[config.mk]
export PLATFORM = ihp-sg13g2
export DESIGN_NAME = pipeline_ctrl_flat
export DESIGN_NICKNAME = d
export VERILOG_FILES = /design/src/rtl/pipeline_ctrl_if.sv /design/src/rtl/pipeline_ctrl.sv /design/src/flat_wrapper.sv
export SDC_FILE = /design/constraint.sdc
export NUM_CORES = 1
export LEC_CHECK = 0
export BUFFER_PORTS_ARGS = -buffer_cell sg13g2_buf_4
export CAP_MARGIN = 20
export CORE_AREA = 24 24 87 90
export CTS_CLUSTER_DIAMETER = 60
export DETAILED_ROUTE_END_ITERATION = 10
export DIE_AREA = 0 0 111 114
export GPL_TIMING_DRIVEN = 0
export HOLD_SLACK_MARGIN = 0.12
export PLACE_DENSITY = 0.43
export SETUP_SLACK_MARGIN = 0.15
export SLEW_MARGIN = 10
export SYNTH_ARGS = -nofsm -noshare
export SYNTH_HDL_FRONTEND = slang
export SYNTH_SLANG_ARGS = --single-unit
[constraint.sdc]
create_clock -name clk -period 0.8 [get_ports clk]
set_input_delay 0.08 -clock clk [delete_from_list [all_inputs] [get_ports clk]]
set_output_delay 0.08 -clock clk [all_outputs]
set_load 0.05 [all_outputs]
[src/rtl/pipeline_ctrl_if.sv]
// Hazard/stall control bundle between the pipeline datapath (master) and pipeline_ctrl (slave).
interface pipeline_ctrl_if #(
  parameter int REG_ADDR_W = 3
);
  logic [REG_ADDR_W-1:0] id_rs1;
  logic [REG_ADDR_W-1:0] id_rs2;
  logic                  id_use_rs1;
  logic                  id_use_rs2;
  logic [REG_ADDR_W-1:0] ex_rd;
  logic                  ex_mem_read;
  logic                  ex_is_mul;
  logic                  ex_branch_taken;
  logic                  imem_busy;
  logic                  dmem_busy;

  logic                  pc_en;
  logic                  if_id_en;
  logic                  id_ex_en;
  logic                  ex_mem_en;
  logic                  mem_wb_en;
  logic                  if_id_flush;
  logic                  id_ex_flush;
  logic                  ex_mem_flush;
  logic                  mem_wb_flush;
  logic [15:0]           stall_cycles;

  modport master (
    output id_rs1, id_rs2, id_use_rs1, id_use_rs2, ex_rd, ex_mem_read,
           ex_is_mul, ex_branch_taken, imem_busy, dmem_busy,
    input  pc_en, if_id_en, id_ex_en, ex_mem_en, mem_wb_en,
           if_id_flush, id_ex_flush, ex_mem_flush, mem_wb_flush, stall_cycles
  );

  modport slave (
    input  id_rs1, id_rs2, id_use_rs1, id_use_rs2, ex_rd, ex_mem_read,
           ex_is_mul, ex_branch_taken, imem_busy, dmem_busy,
    output pc_en, if_id_en, id_ex_en, ex_mem_en, mem_wb_en,
           if_id_flush, id_ex_flush, ex_mem_flush, mem_wb_flush, stall_cycles
  );
endinterface

[src/rtl/pipeline_ctrl.sv]
// 5-stage pipeline stall/flush controller with multi-cycle multiply wait.
// Optional stall performance counter enabled by defining PIPE_PERF_CNT_EN.
module pipeline_ctrl #(
  parameter int MUL_CYCLES = 4,
  parameter int REG_ADDR_W = 3
) (
  input logic           clk,
  input logic           reset,
  pipeline_ctrl_if.slave bus
);
  localparam int              CNT_W    = $clog2(MUL_CYCLES);
  localparam logic [CNT_W-1:0] CNT_LOAD = CNT_W'(MUL_CYCLES - 2);
  localparam logic [CNT_W-1:0] CNT_ONE  = CNT_W'(1);

  typedef enum logic {RUN, MUL_WAIT} state_t;

  state_t           state_q, state_d;
  logic [CNT_W-1:0] cnt_q, cnt_d;

  logic [REG_ADDR_W-1:0] rs1, rs2, rd;
  logic                  load_use;

  logic pc_en, if_id_en, id_ex_en, ex_mem_en, mem_wb_en;
  logic if_id_flush, id_ex_flush, ex_mem_flush, mem_wb_flush;

  assign rs1 = bus.id_rs1;
  assign rs2 = bus.id_rs2;
  assign rd  = bus.ex_rd;

  assign load_use = bus.ex_mem_read &&
                    ((bus.id_use_rs1 && (rs1 == rd)) ||
                     (bus.id_use_rs2 && (rs2 == rd)));

  always_ff @(posedge clk) begin
    if (reset) begin
      state_q <= RUN;
      cnt_q   <= '0;
    end else begin
      state_q <= state_d;
      cnt_q   <= cnt_d;
    end
  end

  // Priority chain: reset, dmem_busy, multiply, branch, load-use, imem_busy.
  always_comb begin
    state_d      = state_q;
    cnt_d        = cnt_q;
    pc_en        = 1'b1;
    if_id_en     = 1'b1;
    id_ex_en     = 1'b1;
    ex_mem_en    = 1'b1;
    mem_wb_en    = 1'b1;
    if_id_flush  = 1'b0;
    id_ex_flush  = 1'b0;
    ex_mem_flush = 1'b0;
    mem_wb_flush = 1'b0;

    if (reset) begin
      state_d      = RUN;
      cnt_d        = '0;
      pc_en        = 1'b0;
      if_id_en     = 1'b0;
      id_ex_en     = 1'b0;
      ex_mem_en    = 1'b0;
      mem_wb_en    = 1'b0;
      if_id_flush  = 1'b1;
      id_ex_flush  = 1'b1;
      ex_mem_flush = 1'b1;
      mem_wb_flush = 1'b1;
    end else if (bus.dmem_busy) begin
      pc_en     = 1'b0;
      if_id_en  = 1'b0;
      id_ex_en  = 1'b0;
      ex_mem_en = 1'b0;
      mem_wb_en = 1'b0;
    end else if (state_q == MUL_WAIT) begin
      // Branch and load-use are meaningless while EX is occupied by the multiply.
      if (cnt_q != '0) begin
        pc_en        = 1'b0;
        if_id_en     = 1'b0;
        id_ex_en     = 1'b0;
        ex_mem_flush = 1'b1;
        cnt_d        = cnt_q - CNT_ONE;
      end else begin
        state_d = RUN;
      end
    end else if (bus.ex_is_mul) begin
      pc_en        = 1'b0;
      if_id_en     = 1'b0;
      id_ex_en     = 1'b0;
      ex_mem_flush = 1'b1;
      cnt_d        = CNT_LOAD;
      state_d      = MUL_WAIT;
    end else if (bus.ex_branch_taken) begin
      if_id_flush = 1'b1;
      id_ex_flush = 1'b1;
    end else if (load_use) begin
      pc_en       = 1'b0;
      if_id_en    = 1'b0;
      id_ex_flush = 1'b1;
    end else if (bus.imem_busy) begin
      pc_en       = 1'b0;
      if_id_flush = 1'b1;
    end
  end

  assign bus.pc_en        = pc_en;
  assign bus.if_id_en     = if_id_en;
  assign bus.id_ex_en     = id_ex_en;
  assign bus.ex_mem_en    = ex_mem_en;
  assign bus.mem_wb_en    = mem_wb_en;
  assign bus.if_id_flush  = if_id_flush;
  assign bus.id_ex_flush  = id_ex_flush;
  assign bus.ex_mem_flush = ex_mem_flush;
  assign bus.mem_wb_flush = mem_wb_flush;

`ifdef PIPE_PERF_CNT_EN
  logic [15:0] stall_q, stall_d;

  always_comb begin
    stall_d = stall_q;
    if (!pc_en && (stall_q != 16'hFFFF)) begin
      stall_d = stall_q + 16'd1;
    end
  end

  always_ff @(posedge clk) begin
    if (reset) begin
      stall_q <= 16'd0;
    end else begin
      stall_q <= stall_d;
    end
  end

  assign bus.stall_cycles = stall_q;
`else
  assign bus.stall_cycles = 16'd0;
`endif
endmodule

[src/flat_wrapper.sv]
// flat-port wrapper written by rule: the top's interface ports become plain ports
module pipeline_ctrl_flat 
#(
  parameter int MUL_CYCLES = 4,
  parameter int REG_ADDR_W = 3
)
  (clk, reset, bus_id_rs1, bus_id_rs2, bus_id_use_rs1, bus_id_use_rs2, bus_ex_rd, bus_ex_mem_read, bus_ex_is_mul, bus_ex_branch_taken, bus_imem_busy, bus_dmem_busy, bus_pc_en, bus_if_id_en, bus_id_ex_en, bus_ex_mem_en, bus_mem_wb_en, bus_if_id_flush, bus_id_ex_flush, bus_ex_mem_flush, bus_mem_wb_flush, bus_stall_cycles);
  pipeline_ctrl_if #(.REG_ADDR_W(REG_ADDR_W)) bus_i ();
  input logic clk;
  input logic reset;
  input wire logic [$bits(bus_i.id_rs1)-1:0] bus_id_rs1;
  input wire logic [$bits(bus_i.id_rs2)-1:0] bus_id_rs2;
  input wire logic [$bits(bus_i.id_use_rs1)-1:0] bus_id_use_rs1;
  input wire logic [$bits(bus_i.id_use_rs2)-1:0] bus_id_use_rs2;
  input wire logic [$bits(bus_i.ex_rd)-1:0] bus_ex_rd;
  input wire logic [$bits(bus_i.ex_mem_read)-1:0] bus_ex_mem_read;
  input wire logic [$bits(bus_i.ex_is_mul)-1:0] bus_ex_is_mul;
  input wire logic [$bits(bus_i.ex_branch_taken)-1:0] bus_ex_branch_taken;
  input wire logic [$bits(bus_i.imem_busy)-1:0] bus_imem_busy;
  input wire logic [$bits(bus_i.dmem_busy)-1:0] bus_dmem_busy;
  output wire logic [$bits(bus_i.pc_en)-1:0] bus_pc_en;
  output wire logic [$bits(bus_i.if_id_en)-1:0] bus_if_id_en;
  output wire logic [$bits(bus_i.id_ex_en)-1:0] bus_id_ex_en;
  output wire logic [$bits(bus_i.ex_mem_en)-1:0] bus_ex_mem_en;
  output wire logic [$bits(bus_i.mem_wb_en)-1:0] bus_mem_wb_en;
  output wire logic [$bits(bus_i.if_id_flush)-1:0] bus_if_id_flush;
  output wire logic [$bits(bus_i.id_ex_flush)-1:0] bus_id_ex_flush;
  output wire logic [$bits(bus_i.ex_mem_flush)-1:0] bus_ex_mem_flush;
  output wire logic [$bits(bus_i.mem_wb_flush)-1:0] bus_mem_wb_flush;
  output wire logic [$bits(bus_i.stall_cycles)-1:0] bus_stall_cycles;
  assign bus_i.id_rs1 = bus_id_rs1;
  assign bus_i.id_rs2 = bus_id_rs2;
  assign bus_i.id_use_rs1 = bus_id_use_rs1;
  assign bus_i.id_use_rs2 = bus_id_use_rs2;
  assign bus_i.ex_rd = bus_ex_rd;
  assign bus_i.ex_mem_read = bus_ex_mem_read;
  assign bus_i.ex_is_mul = bus_ex_is_mul;
  assign bus_i.ex_branch_taken = bus_ex_branch_taken;
  assign bus_i.imem_busy = bus_imem_busy;
  assign bus_i.dmem_busy = bus_dmem_busy;
  assign bus_pc_en = bus_i.pc_en;
  assign bus_if_id_en = bus_i.if_id_en;
  assign bus_id_ex_en = bus_i.id_ex_en;
  assign bus_ex_mem_en = bus_i.ex_mem_en;
  assign bus_mem_wb_en = bus_i.mem_wb_en;
  assign bus_if_id_flush = bus_i.if_id_flush;
  assign bus_id_ex_flush = bus_i.id_ex_flush;
  assign bus_ex_mem_flush = bus_i.ex_mem_flush;
  assign bus_mem_wb_flush = bus_i.mem_wb_flush;
  assign bus_stall_cycles = bus_i.stall_cycles;
  pipeline_ctrl #(.MUL_CYCLES(MUL_CYCLES), .REG_ADDR_W(REG_ADDR_W)) u_core (.clk(clk), .reset(reset), .bus(bus_i));
endmodule
Word level (Yosys, flattened, before mapping)
Index checks and enable logic that the tools add are counted.
{"block": "op_classes", "add_sub_neg": 1, "n_eq_ne": 3, "n_mux": 42, "bitwise_logic": 1, "reduce_logical": 7}
{"operator": "$mux 1", "count": 39}
{"operator": "$eq 3x3->1", "count": 2}
{"operator": "$mux 2", "count": 3}
{"operator": "$reduce_bool 2->1", "count": 2}
{"operator": "$logic_and 1x1->1", "count": 3}
{"operator": "$reduce_and 3->1", "count": 1}
{"operator": "$ne 2x2->1 const B", "count": 1}
{"operator": "$sub 2x1->2 const B", "count": 1}
{"operator": "$logic_or 1x1->1", "count": 1}
{"operator": "$not 1->1", "count": 1}
{"block": "word_totals", "register_bits": 3, "in_bits": 18, "output_inout_bits": 25, "word_cells": 56}

Longest topological paths before layout
Gate-level depths: netlist (run 1).
{"block": "depth", "word_depth": 10, "ltp_mapped": 5, "mapped_depth_nobuf": 4}

Worst setup path after synthesis (run 1)
No wires, ideal clock.
{"block": "synth_timing", "path_kind": "input to output", "startpoint": "input port bus_dmem_busy", "endpoint": "output port bus_pc_en", "arrival_ns": 1.056, "required_ns": 0.720, "slack_ns": -0.336, "stages": 3, "n_path_buf": 0, "cell_sequence": "nor2_1 -> nand2b_1 -> a221oi_1"}
{"block": "synth_between", "elab_chain_len": 2}
{"item": "start, declared", "line": "flat_wrapper.sv:20", "text": "input wire logic [$bits(bus_i.dmem_busy)-1:0] bus_dmem_busy;"}
{"item": "$mux 1", "line": "pipeline_ctrl.sv:70", "text": "end else if (bus.dmem_busy) begin"}
{"item": "$mux 1", "line": "pipeline_ctrl.sv:58", "text": "if (reset) begin"}
{"item": "end, declared", "line": "flat_wrapper.sv:21", "text": "output wire logic [$bits(bus_i.pc_en)-1:0] bus_pc_en;"}
Every way passes these cells.

Final worst setup path (run 1)
{"block": "layout_timing", "startpoint": "register u_core.state_q", "endpoint": "register u_core.state_q"}
{"block": "layout_between", "elab_chain_len": 1}
{"item": "start, declared", "line": "pipeline_ctrl.sv:17", "text": "state_t state_q, state_d;"}
{"item": "start signal, assigned", "line": "pipeline_ctrl.sv:39", "text": "state_q <= state_d;"}
{"item": "$mux 1", "line": "pipeline_ctrl.sv:76", "text": "end else if (state_q == MUL_WAIT) begin"}
Every way passes these cells.
A chain may end at the register's enable or synchronous reset.

==> results of run 1 <==
## metal layers
| metal | vias to the layer above | track usage, % | part of all wire [%] |
|---|---|---|---|
| Metal4 | 0 | 0 | 0.21 |
| Metal3 | 6 | 3.84 | 30 |
| Metal5 | - | 0 | 0 |
| Metal1 | 323 | - | - |
| Metal2 | 215 | 9.45 | 70 |
## kinds of logic (layout without fill, tap and decap cells)
kind of cell	count (synthesis)	count (layout)	share of synthesized area, %
AO/OA/AOI/OAI	15	15	19.3
XOR/XNOR	6	6	11.5
buffers and inverters	22	70	22.4
flip-flops	3	3	19.3
other	2	19	1.91
AND/OR/NAND/NOR	21	21	25.5
## registers in the layout (all words and copies together), names as in the netlist
register        count
u_core.cnt_q        2
u_core.state_q      1
## metrics by stage
| stage | utilization (%) | power [W] | cells |
|---|---|---|---|
| final | 44.2 | 0.000751 | 134 |
| after global routing | 44.2 | 0.000795 | 134 |
| after CTS | 41.9 | 0.000726 | 131 |
| after detailed placement | 34.1 | 0.000529 | 114 |
| after global placement | 33.7 | 0.000529 | 112 |
| after floorplan | - | 0.000424 | 86 |
## worst min-delay path: cells and delay by family
| kind | cells | cell delay, ns |
|---|---|---|
| AOI/OAI and AO/OA | 1 | 0.08 |
| buffers and inverters | 1 | 0.07 |
| and+or+nand+nor | 1 | 0.04 |
## path summary, 6_finish.rpt
check,startpoint,end,slack (ns),depth (start not counted)
max,u_core.state_q,u_core.state_q,-0.23,11
min,bus_ex_is_mul,u_core.state_q,0.17,3
max reg2reg,u_core.state_q,u_core.state_q,-0.23,11
min reg2reg,u_core.cnt_q[0],u_core.cnt_q[0],0.33,2
## layout make-up
cell class | count | area (µm²)
fill | 255 | 2120
timing repair buffer | 44 | 715
multi-input combinational | 42 | 470
buffer | 19 | 154
sequential | 3 | 152
tie | 19 | 138
clock buffer | 3 | 27.2
inverter | 3 | 20.0
clock inverter | 1 | 5.44
## cell usage after synthesis
cell      count
nor3_2        1
nand2_1       3
buf_1        18
or3_1         1
tielo         1
nand2b_1      3
buf_8         1
a21oi_1       8
and2_1        1
a22oi_1       1
nand4_1       2
nor2b_1       1
inv_1         3
a221oi_1      1
nor2_1        5
xnor2_1       6
nor3_1        1
o21ai_1       4
tiehi         1
dfrbpq_1      3
a21o_1        1
nor2_2        2
nand3_1       1
## repair_timing
action | in CTS | in global routing
resized for setup | 20 | 10
endpoints found under the setup margin | 10 | 9
setup buffers | 12 | 3
pin swaps | 6 | 5
hold endpoints to repair | 2 | 0
hold buffers | 1 | 0
## power groups by stage
stage               Sequential (W)  Combinational, W  Clock (W)
CTS                       0.000220          0.000378   0.000127
floorplan                 0.000221          0.000203          0
global route              0.000221          0.000433   0.000140
finish                    0.000221          0.000408   0.000122
detailed placement        0.000222          0.000307          0
global placement          0.000222          0.000307          0
==> run_results.csv, run 1 <==
group,metric,value,unit
cells_and_area,design_area,1680,µm²
drt,wl_metal4,6,µm
timing,hold_violations,0,
power,internal_power,0.000485,W
grt,grtUsageTotal,3.12,%
placement,post-place-ws,-0.226,ns
drt,wl_per_cell,21.0,µm
setup_path,crit_type,"flop to flop",
clock_tree,clock_path_buffers,2,
setup_path,critPathRequiredTime,0.81,ns
placement,hpwl,2290,µm
cells_and_area,insertedDiodeCount,0,
cells_and_area,area_delta_synth_final,121,%
logic_synthesis,synth_top_cell_by_area,"dfrbpq_1",
setup_path,end_kind,"flop",
drt,drtIter0Drc,19,
drt,dr_wl_metal3,845,µm
grt,grt-ovfl-total,0,
cells_and_area,final_nets,153,
timing,drv_slew,0,
logic_synthesis,synth_area_leaders,"dfrbpq_1 (19%), buf_1 (17%), xnor2_1 (11%), a21oi_1 (9.5%), nor2_1 (4.8%)",
die,rows,16,
die,num_io_pins,43,
power,seqPwrFrac,29.5,%
power,clkPwrFrac,16.2,%
timing,setup_ws,-0.232,ns
timing,setup_viol,9,
timing,rsz0062_at_grt,"true",
drt,wirelength,2810,µm
timing,timing.hold.ws,0.172,ns
logic_synthesis,ys_seq_area_share,19.3,%
timing,skew,0.00144,ns
die,nWellTaps,0,
grt,grt_pass1_wl,4050,µm
die,die_area,12700,µm²
clock_tree,cts-root-buf,"buf_2",
setup_path,crit_chain,"buf_8, buf_16, buf_2, buf_8, buf_8, buf_8, buf_8, buf_16, nor2_2, a22oi_1, nor2_1",
drt,wl_metal2,1960,µm
clock_tree,insertion_delay,0.13,ns
cells_and_area,drive_above_1_share,41.8,%
setup_path,slowest_delay,0.18,ns
placement,gp_routability_congestion,0.478,
power,p_leak,146,nW
die,die_h,114,µm
power,swShare,35.3,%
cells_and_area,final_cell_mix,"buf_1 (26), buf_4 (22), tielo (16)",
logic_synthesis,synth_top_cell_area_share,19.3,%
clock_tree,cts.sinks,3,
logic_synthesis,syn_area,760,µm²
clock_tree,cts_tree,"done",
drt,drc_errors,0,
timing,worstMarginPinSlew,0.195,ns
logic_synthesis,synth-seq-cells,3,
power,comb_power_share,54.3,%
power,power_density,446,nW/µm²
run_status,violations,"setup timing",
setup_path,cp_common_cell,"buf_8",
run_status,status,"finished with violations",
timing,fin_crit,1.03,ns
logic_synthesis,synthCells,69,
drt,drtAntennaViolNets,0,
setup_path,critPathTopFamily,"buffers and inverters",
timing,fanout_violations,0,
power,p_sw,0.000265,W
grt,grt_max_degree,9,
setup_path,cp_slowest_cell,"dfrbpq_2",
run,cap_viol_max_count,0,
setup_path,cp-start-kind,"flop",
clock_tree,cts_made_buffers,3,
drt,drt-vias-per-instance,4.06,
clock_tree,cts_htree_levels,1,
placement,placedInstanceArea,1300,µm²
timing,final.setup.tns,-1.82,ns
timing,fmax,0.969,GHz
grt,antenna_found_initial,0,
timing,slew_headroom,92.2,%
logic_synthesis,yosysWarnings,1,
drt,dr.pass1.iters,4,
cells_and_area,final_common_cell,"buf_1",
die,core,3800,µm²
setup_path,arrival,1.04,ns
setup_path,cp_num_buf_inv,8,
grt,grt_pass1_vias,549,
worst_hold_path,hold_class,"primary input to flop",
die,die_w,111,µm
timing,min_period_over_period,129,%
drt,num_vias,544,
logic_synthesis,synth_area_per_cell,11.0,µm²
setup_path,cp_max_fo,5,
clock_tree,clkTransAtPathRegs,0.03,ns
logic_synthesis,synth_cell_types,23,
placement,portBuffers,26,
die,initial_core_util,20.0,%
power,vdd_drop_max,2800,µV
No activity file was read; power rests on OpenSTA's default activity.
==> run 2: changes to the inputs <==
Settings changed: ABC_CLOCK_PERIOD_IN_PS set to 800, CTS_CLUSTER_DIAMETER 60 to 200, SKIP_CTS_REPAIR_TIMING set to 1.
==> run 2 against run 1 <==
The flow still finishes with violations (setup timing); hold slack lost 0.0010 ns; global-route usage shrank 0.40 points; clock skew is essentially flat; register-to-register slack gained 0.27 ns; critical path depth shrank 4; combinational power shrank 12%; design area shrank 9.7%; final cell count shrank 6.0%; sequential share of layout area grew 0.97 points; clock power is essentially flat; non-clock buffer count shrank 8.
==> run_results.csv, run 2 (same netlist as run 1, synthesis figures left out) <==
group,metric,value,unit
clock_tree,clock_path_buffers,2,
clock_tree,clkTransAtPathRegs,0.03,ns
cells_and_area,final_cell_mix,"buf_4 (24), buf_1 (23), tielo (16)",
clock_tree,cts_made_buffers,3,
cells_and_area,largest_register_ffs,2,
cells_and_area,final_common_cell,"buf_4",
power,swShare,35.7,%
timing,fin_crit,1.02,ns
cells_and_area,drive_above_1_share,38.1,%
setup_path,arrival,0.94,ns
cells_and_area,nFillCells,262,
power,internal_power,0.000452,W
timing,timing.hold.ws,0.171,ns
placement,hpwl,2290,µm
cells_and_area,area_delta_synth_final,99.8,%
setup_path,cp_num_buf_inv,3,
run_status,status,"finished with violations",
clock_tree,insertion_delay,0.13,ns
run_status,violations,"setup timing",
worst_hold_path,hold_class,"primary input to flop",
cells_and_area,top_register,"u_core.cnt_q",
setup_path,end_kind,"output pin",
die,rows,16,
die,core,3800,µm²
power,vdd_drop_max,2720,µV
placement,gp_routability_congestion,0.478,
setup_path,cp_slowest_cell,"dfrbpq_2",
grt,grt_pass1_wl,3460,µm
die,die_area,12700,µm²
clock_tree,cts.sinks,3,
cells_and_area,design_area,1520,µm²
setup_path,critPathTopFamily,"buffers and inverters",
run,cap_viol_max_count,0,
cells_and_area,final_nets,145,
clock_tree,cts_tree,"done",
timing,min_period_over_period,127,%
cells_and_area,fin_util,39.9,%
setup_path,cp-start-kind,"flop",
die,num_io_pins,43,
timing,fmax,0.981,GHz
timing,skew,0.00144,ns
drt,drtAntennaViolNets,0,
power,seqPwrFrac,31.4,%
timing,setup_viol,6,
power,p_sw,0.000251,W
drt,drt-vias-per-instance,3.90,
die,initial_core_util,20.0,%
drt,drtIter0Drc,10,
setup_path,crit_type,"flop to output pin",
cells_and_area,insertedDiodeCount,0,
timing,slew_headroom,94.5,%
power,power_density,463,nW/µm²
power,comb_power_share,51.3,%
power,clkPwrFrac,17.3,%
timing,fanout_violations,0,
die,die_w,111,µm
timing,drv_slew,0,
drt,num_vias,491,
cells_and_area,reg.largest.list,"u_core.cnt_q x2, u_core.state_q x1",
grt,grt-ovfl-total,0,
clock_tree,cts-root-buf,"buf_2",
timing,final.setup.tns,-0.976,ns
die,die_h,114,µm
setup_path,slowest_delay,0.18,ns
drt,drc_errors,0,
placement,placedInstanceArea,1300,µm²
drt,wl_per_cell,20.2,µm
setup_path,cp_max_fo,6,
die,nWellTaps,0,
drt,wirelength,2550,µm
grt,grtUsageTotal,2.72,%
setup_path,critPathRequiredTime,0.72,ns
clock_tree,cts_htree_levels,1,
timing,worstMarginPinSlew,0.138,ns
setup_path,crit_chain,"buf_8, buf_16, nor2_2, a21oi_2, nand2b_2, a221oi_1, buf_4",
timing,setup_ws,-0.220,ns
timing,rsz0062_at_grt,"true",
timing,hold_violations,0,
placement,portBuffers,26,
grt,antenna_found_initial,0,
grt,grt_max_degree,9,
drt,dr.pass1.iters,3,
power,p_leak,152,nW
grt,grt_pass1_vias,479,
-- run 2: cell types whose count changed in the layout (fill, tap and decap cells not counted) --
cell	before	now
buf_1	26	23
buf_2	5	3
buf_8	10	6
inv_1	2	3
buf_4	22	24
a21oi_1	3	5
buf_16	2	1
a21oi_2	5	3
inv_2	2	1
-- run 2: stage by stage --
| step | setup WS (ns) | std cells | total power [W] |
|---|---|---|---|
| 2_1_floorplan | -0.226 | 86 | 0.000424 |
| 3_3_place_gp | -0.0934 | 112 | 0.000529 |
| 3_5_place_dp | -0.226 | 114 | 0.000529 |
| 4_1_cts | -0.381 | 118 | 0.000655 |
| 5_1_grt | -0.287 | 126 | 0.000747 |
| 6_report | -0.220 | 126 | 0.000703 |
-- run 2: path summary, 6_finish.rpt --
path                                 startpoint  slack [ns]  cells after the start         endpoint
worst min-delay path              bus_ex_is_mul        0.17                      3   u_core.state_q
worst max-delay path             u_core.state_q       -0.22                      7        bus_pc_en
worst max register to register   u_core.state_q        0.04                      7   u_core.state_q
worst min register to register  u_core.cnt_q[0]        0.33                      2  u_core.cnt_q[0]
-- run 2: layout make-up --
class / count / area, µm² / share of cell area [%]
clock inverters: 1 / 5.44 / 0.358
plain buffers: 19 / 154 / 10.2
inverters: 3 / 18.1 / 1.19
tie cells: 19 / 138 / 9.08
flip-flops and latches: 3 / 152 / 10.0
multi-input cells: 42 / 459 / 30.2
repair buffers: 36 / 564 / 37.2
clock buffers: 3 / 27.2 / 1.79
-- run 2: worst register-to-register path, delay by kind of cell (launching register included) --
| kind | cells | stage delay [ns] |
|---|---|---|
| DFF | 1 | 0.18 |
| and+or+nand+nor | 2 | 0.09 |
| buffers and inverters | 4 | 0.30 |
| AOI/OAI and AO/OA | 1 | 0.07 |
-- run 2: layer usage --
metal / up-vias / global-route usage (%) / wire length, µm
Metal3: 0 / 3.52 / 802
Metal4: 0 / 0 / 0
Metal5: - / 0 / 0
Metal2: 184 / 7.98 / 1740
Metal1: 307 / - / -
-- run 2: power by group through the flow --
| stage | clock [W] | sequential, W | combinational, W |
|---|---|---|---|
| 3_5_place_dp | 0 | 0.000222 | 0.000307 |
| 6_report | 0.000122 | 0.000221 | 0.000360 |
| 3_3_place_gp | 0 | 0.000222 | 0.000307 |
| 2_1_floorplan | 0 | 0.000221 | 0.000203 |
| 5_1_grt | 0.000140 | 0.000221 | 0.000385 |
| 4_1_cts | 0.000127 | 0.000220 | 0.000308 |
==> run 3: changes to the inputs <==
Settings changed: ABC_CLOCK_PERIOD_IN_PS 800 to 1000, PLACE_DENSITY 0.43 to 0.41.
Clock period 0.8 ns to 1 ns, I/O delays scaled along.
==> run 3 against run 2 <==
The run still ends with setup timing unresolved; global-route usage barely moved; setup slack improved by 0.18 ns; die area did not move; sequential cell count did not move.
==> run_results.csv, run 3 (same netlist as run 1, synthesis figures left out) <==
group,metric,value,unit
setup_path,cp-start-kind,"flop",
cells_and_area,insertedDiodeCount,0,
cells_and_area,largest_register_ffs,2,
timing,skew,0.000940,ns
grt,grt_pass1_vias,497,
grt,antenna_found_initial,0,
cells_and_area,final_cell_mix,"buf_1 (24), buf_4 (21), tielo (16)",
cells_and_area,final_common_cell,"buf_1",
die,rows,16,
timing,rsz0062_at_grt,"true",
placement,gp_routability_congestion,0.517,
power,internal_power,0.000355,W
setup_path,end_kind,"output pin",
setup_path,slowest_delay,0.18,ns
timing,fmax,0.962,GHz
power,swShare,36.0,%
drt,dr.pass1.iters,4,
clock_tree,cts_htree_levels,1,
die,initial_core_util,20.0,%
setup_path,arrival,0.94,ns
die,die_w,111,µm
die,die_area,12700,µm²
cells_and_area,reg.largest.list,"u_core.cnt_q x2, u_core.state_q x1",
placement,hpwl,2330,µm
power,clkPwrFrac,17.2,%
drt,wirelength,2560,µm
cells_and_area,final_nets,143,
clock_tree,insertion_delay,0.13,ns
cells_and_area,drive_above_1_share,35.5,%
placement,placedInstanceArea,1290,µm²
die,core,3800,µm²
setup_path,crit_chain,"buf_8, buf_16, nor2_2, a21oi_2, nand2b_2, a221oi_1, buf_4",
drt,drtAntennaViolNets,0,
grt,grt_pass1_wl,3520,µm
setup_path,cp_slowest_cell,"dfrbpq_1",
power,p_sw,0.000199,W
grt,grtUsageTotal,2.76,%
cells_and_area,fin_util,39.0,%
grt,grt-ovfl-total,0,
cells_and_area,area_delta_synth_final,95.2,%
clock_tree,clkTransAtPathRegs,0.03,ns
clock_tree,cts_tree,"done",
clock_tree,cts_made_buffers,3,
timing,fanout_violations,0,
run,cap_viol_max_count,0,
timing,hold_violations,0,
die,num_io_pins,43,
die,nWellTaps,0,
drt,drtIter0Drc,8,
timing,slew_headroom,93.3,%
placement,post-place-ws,-0.0603,ns
setup_path,critPathRequiredTime,0.90,ns
timing,min_period_over_period,104,%
cells_and_area,nFillCells,259,
power,p_leak,155,nW
cells_and_area,stdcell_count,124,
power,power_density,374,nW/µm²
power,seqPwrFrac,31.7,%
drt,drt-vias-per-instance,3.93,
clock_tree,cts-root-buf,"buf_2",
placement,portBuffers,26,
drt,wl_per_cell,20.6,µm
timing,worstMarginPinSlew,0.169,ns
clock_tree,cts.sinks,3,
clock_tree,clock_path_buffers,2,
power,vdd_drop_max,2530,µV
worst_hold_path,hold_class,"primary input to flop",
placement,dp_cells,114,
power,finalPower,0.000555,W
power,comb_power_share,51.0,%
timing,setup_ws,-0.0393,ns
cells_and_area,design_area,1480,µm²
cells_and_area,top_register,"u_core.cnt_q",
setup_path,crit_type,"flop to output pin",
timing,fin_crit,1.04,ns
drt,drc_errors,0,
timing,setup_viol,2,
run_status,status,"finished with violations",
drt,num_vias,487,
grt,grt_max_degree,9,
die,die_h,114,µm
timing,drv_slew,0,
run_status,violations,"setup timing",
setup_path,cp_max_fo,7,
==> run 3: changes by cell type in the layout (fill, tap and decap cells not counted) <==
cell and delta:
nor2_1 +1, nor2_2 -1, a21o_2 -1, dfrbpq_2 -1
nand2_1 -1, a21o_1 +1, buf_4 -3, a21oi_2 +1
a21oi_1 -1, nand2_2 +1, dfrbpq_1 +1, buf_1 +1
==> run 3: area by class of cell <==
| cell class | count | area [µm²] | share of cell area, % |
|---|---|---|---|
| clock inverter | 1 | 5.44 | 0.367 |
| buffer | 19 | 154 | 10.4 |
| inverter | 3 | 18.1 | 1.22 |
| timing repair buffer | 34 | 528 | 35.6 |
| clock buffer | 3 | 27.2 | 1.83 |
| sequential | 3 | 151 | 10.1 |
| tie | 19 | 138 | 9.29 |
| multi-input combinational | 42 | 463 | 31.2 |
==> run 3: final timing paths <==
kind | start | end | slack [ns] | cells after the start
max | u_core.state_q | bus_pc_en | -0.04 | 7
min | bus_ex_is_mul | u_core.state_q | 0.19 | 3
max reg2reg | u_core.state_q | u_core.cnt_q[0] | 0.20 | 7
min reg2reg | u_core.cnt_q[1] | u_core.cnt_q[1] | 0.33 | 2
==> run 3: power by group through the flow <==
stage               clock network [W]  registers [W]  logic [W]
floorplan                           0       0.000177   0.000162
global placement                    0       0.000178   0.000245
detailed placement                  0       0.000177   0.000245
CTS                          0.000100       0.000176   0.000246
global route                 0.000116       0.000176   0.000300
finish                      0.0000955       0.000176   0.000283
==> run 3: per-stage QoR <==
stage	TNS [ns]	hold WS, ns
global route	-0.306	0.189
detailed placement	-0.0711	0.239
finish	-0.0504	0.186
global placement	0	0.286
CTS	-0.778	0.0946
floorplan	-0.0461	0.153
==> run 3: critical path, delay by kind of cell, from the launching register on <==
kind / cells / cell delay (ns)
flip-flops: 1 / 0.18
AND/OR/NAND/NOR: 2 / 0.17
buffers and inverters: 3 / 0.32
AO/OA/AOI/OAI: 2 / 0.13
==> run 3: layer usage <==
metal | wire [µm] | track usage [%] | vias to the layer above
Metal5 | 0 | 0 | -
Metal4 | 6 | 0 | 0
Metal3 | 775 | 3.44 | 2
Metal2 | 1780 | 8.29 | 182
Metal1 | - | - | 303
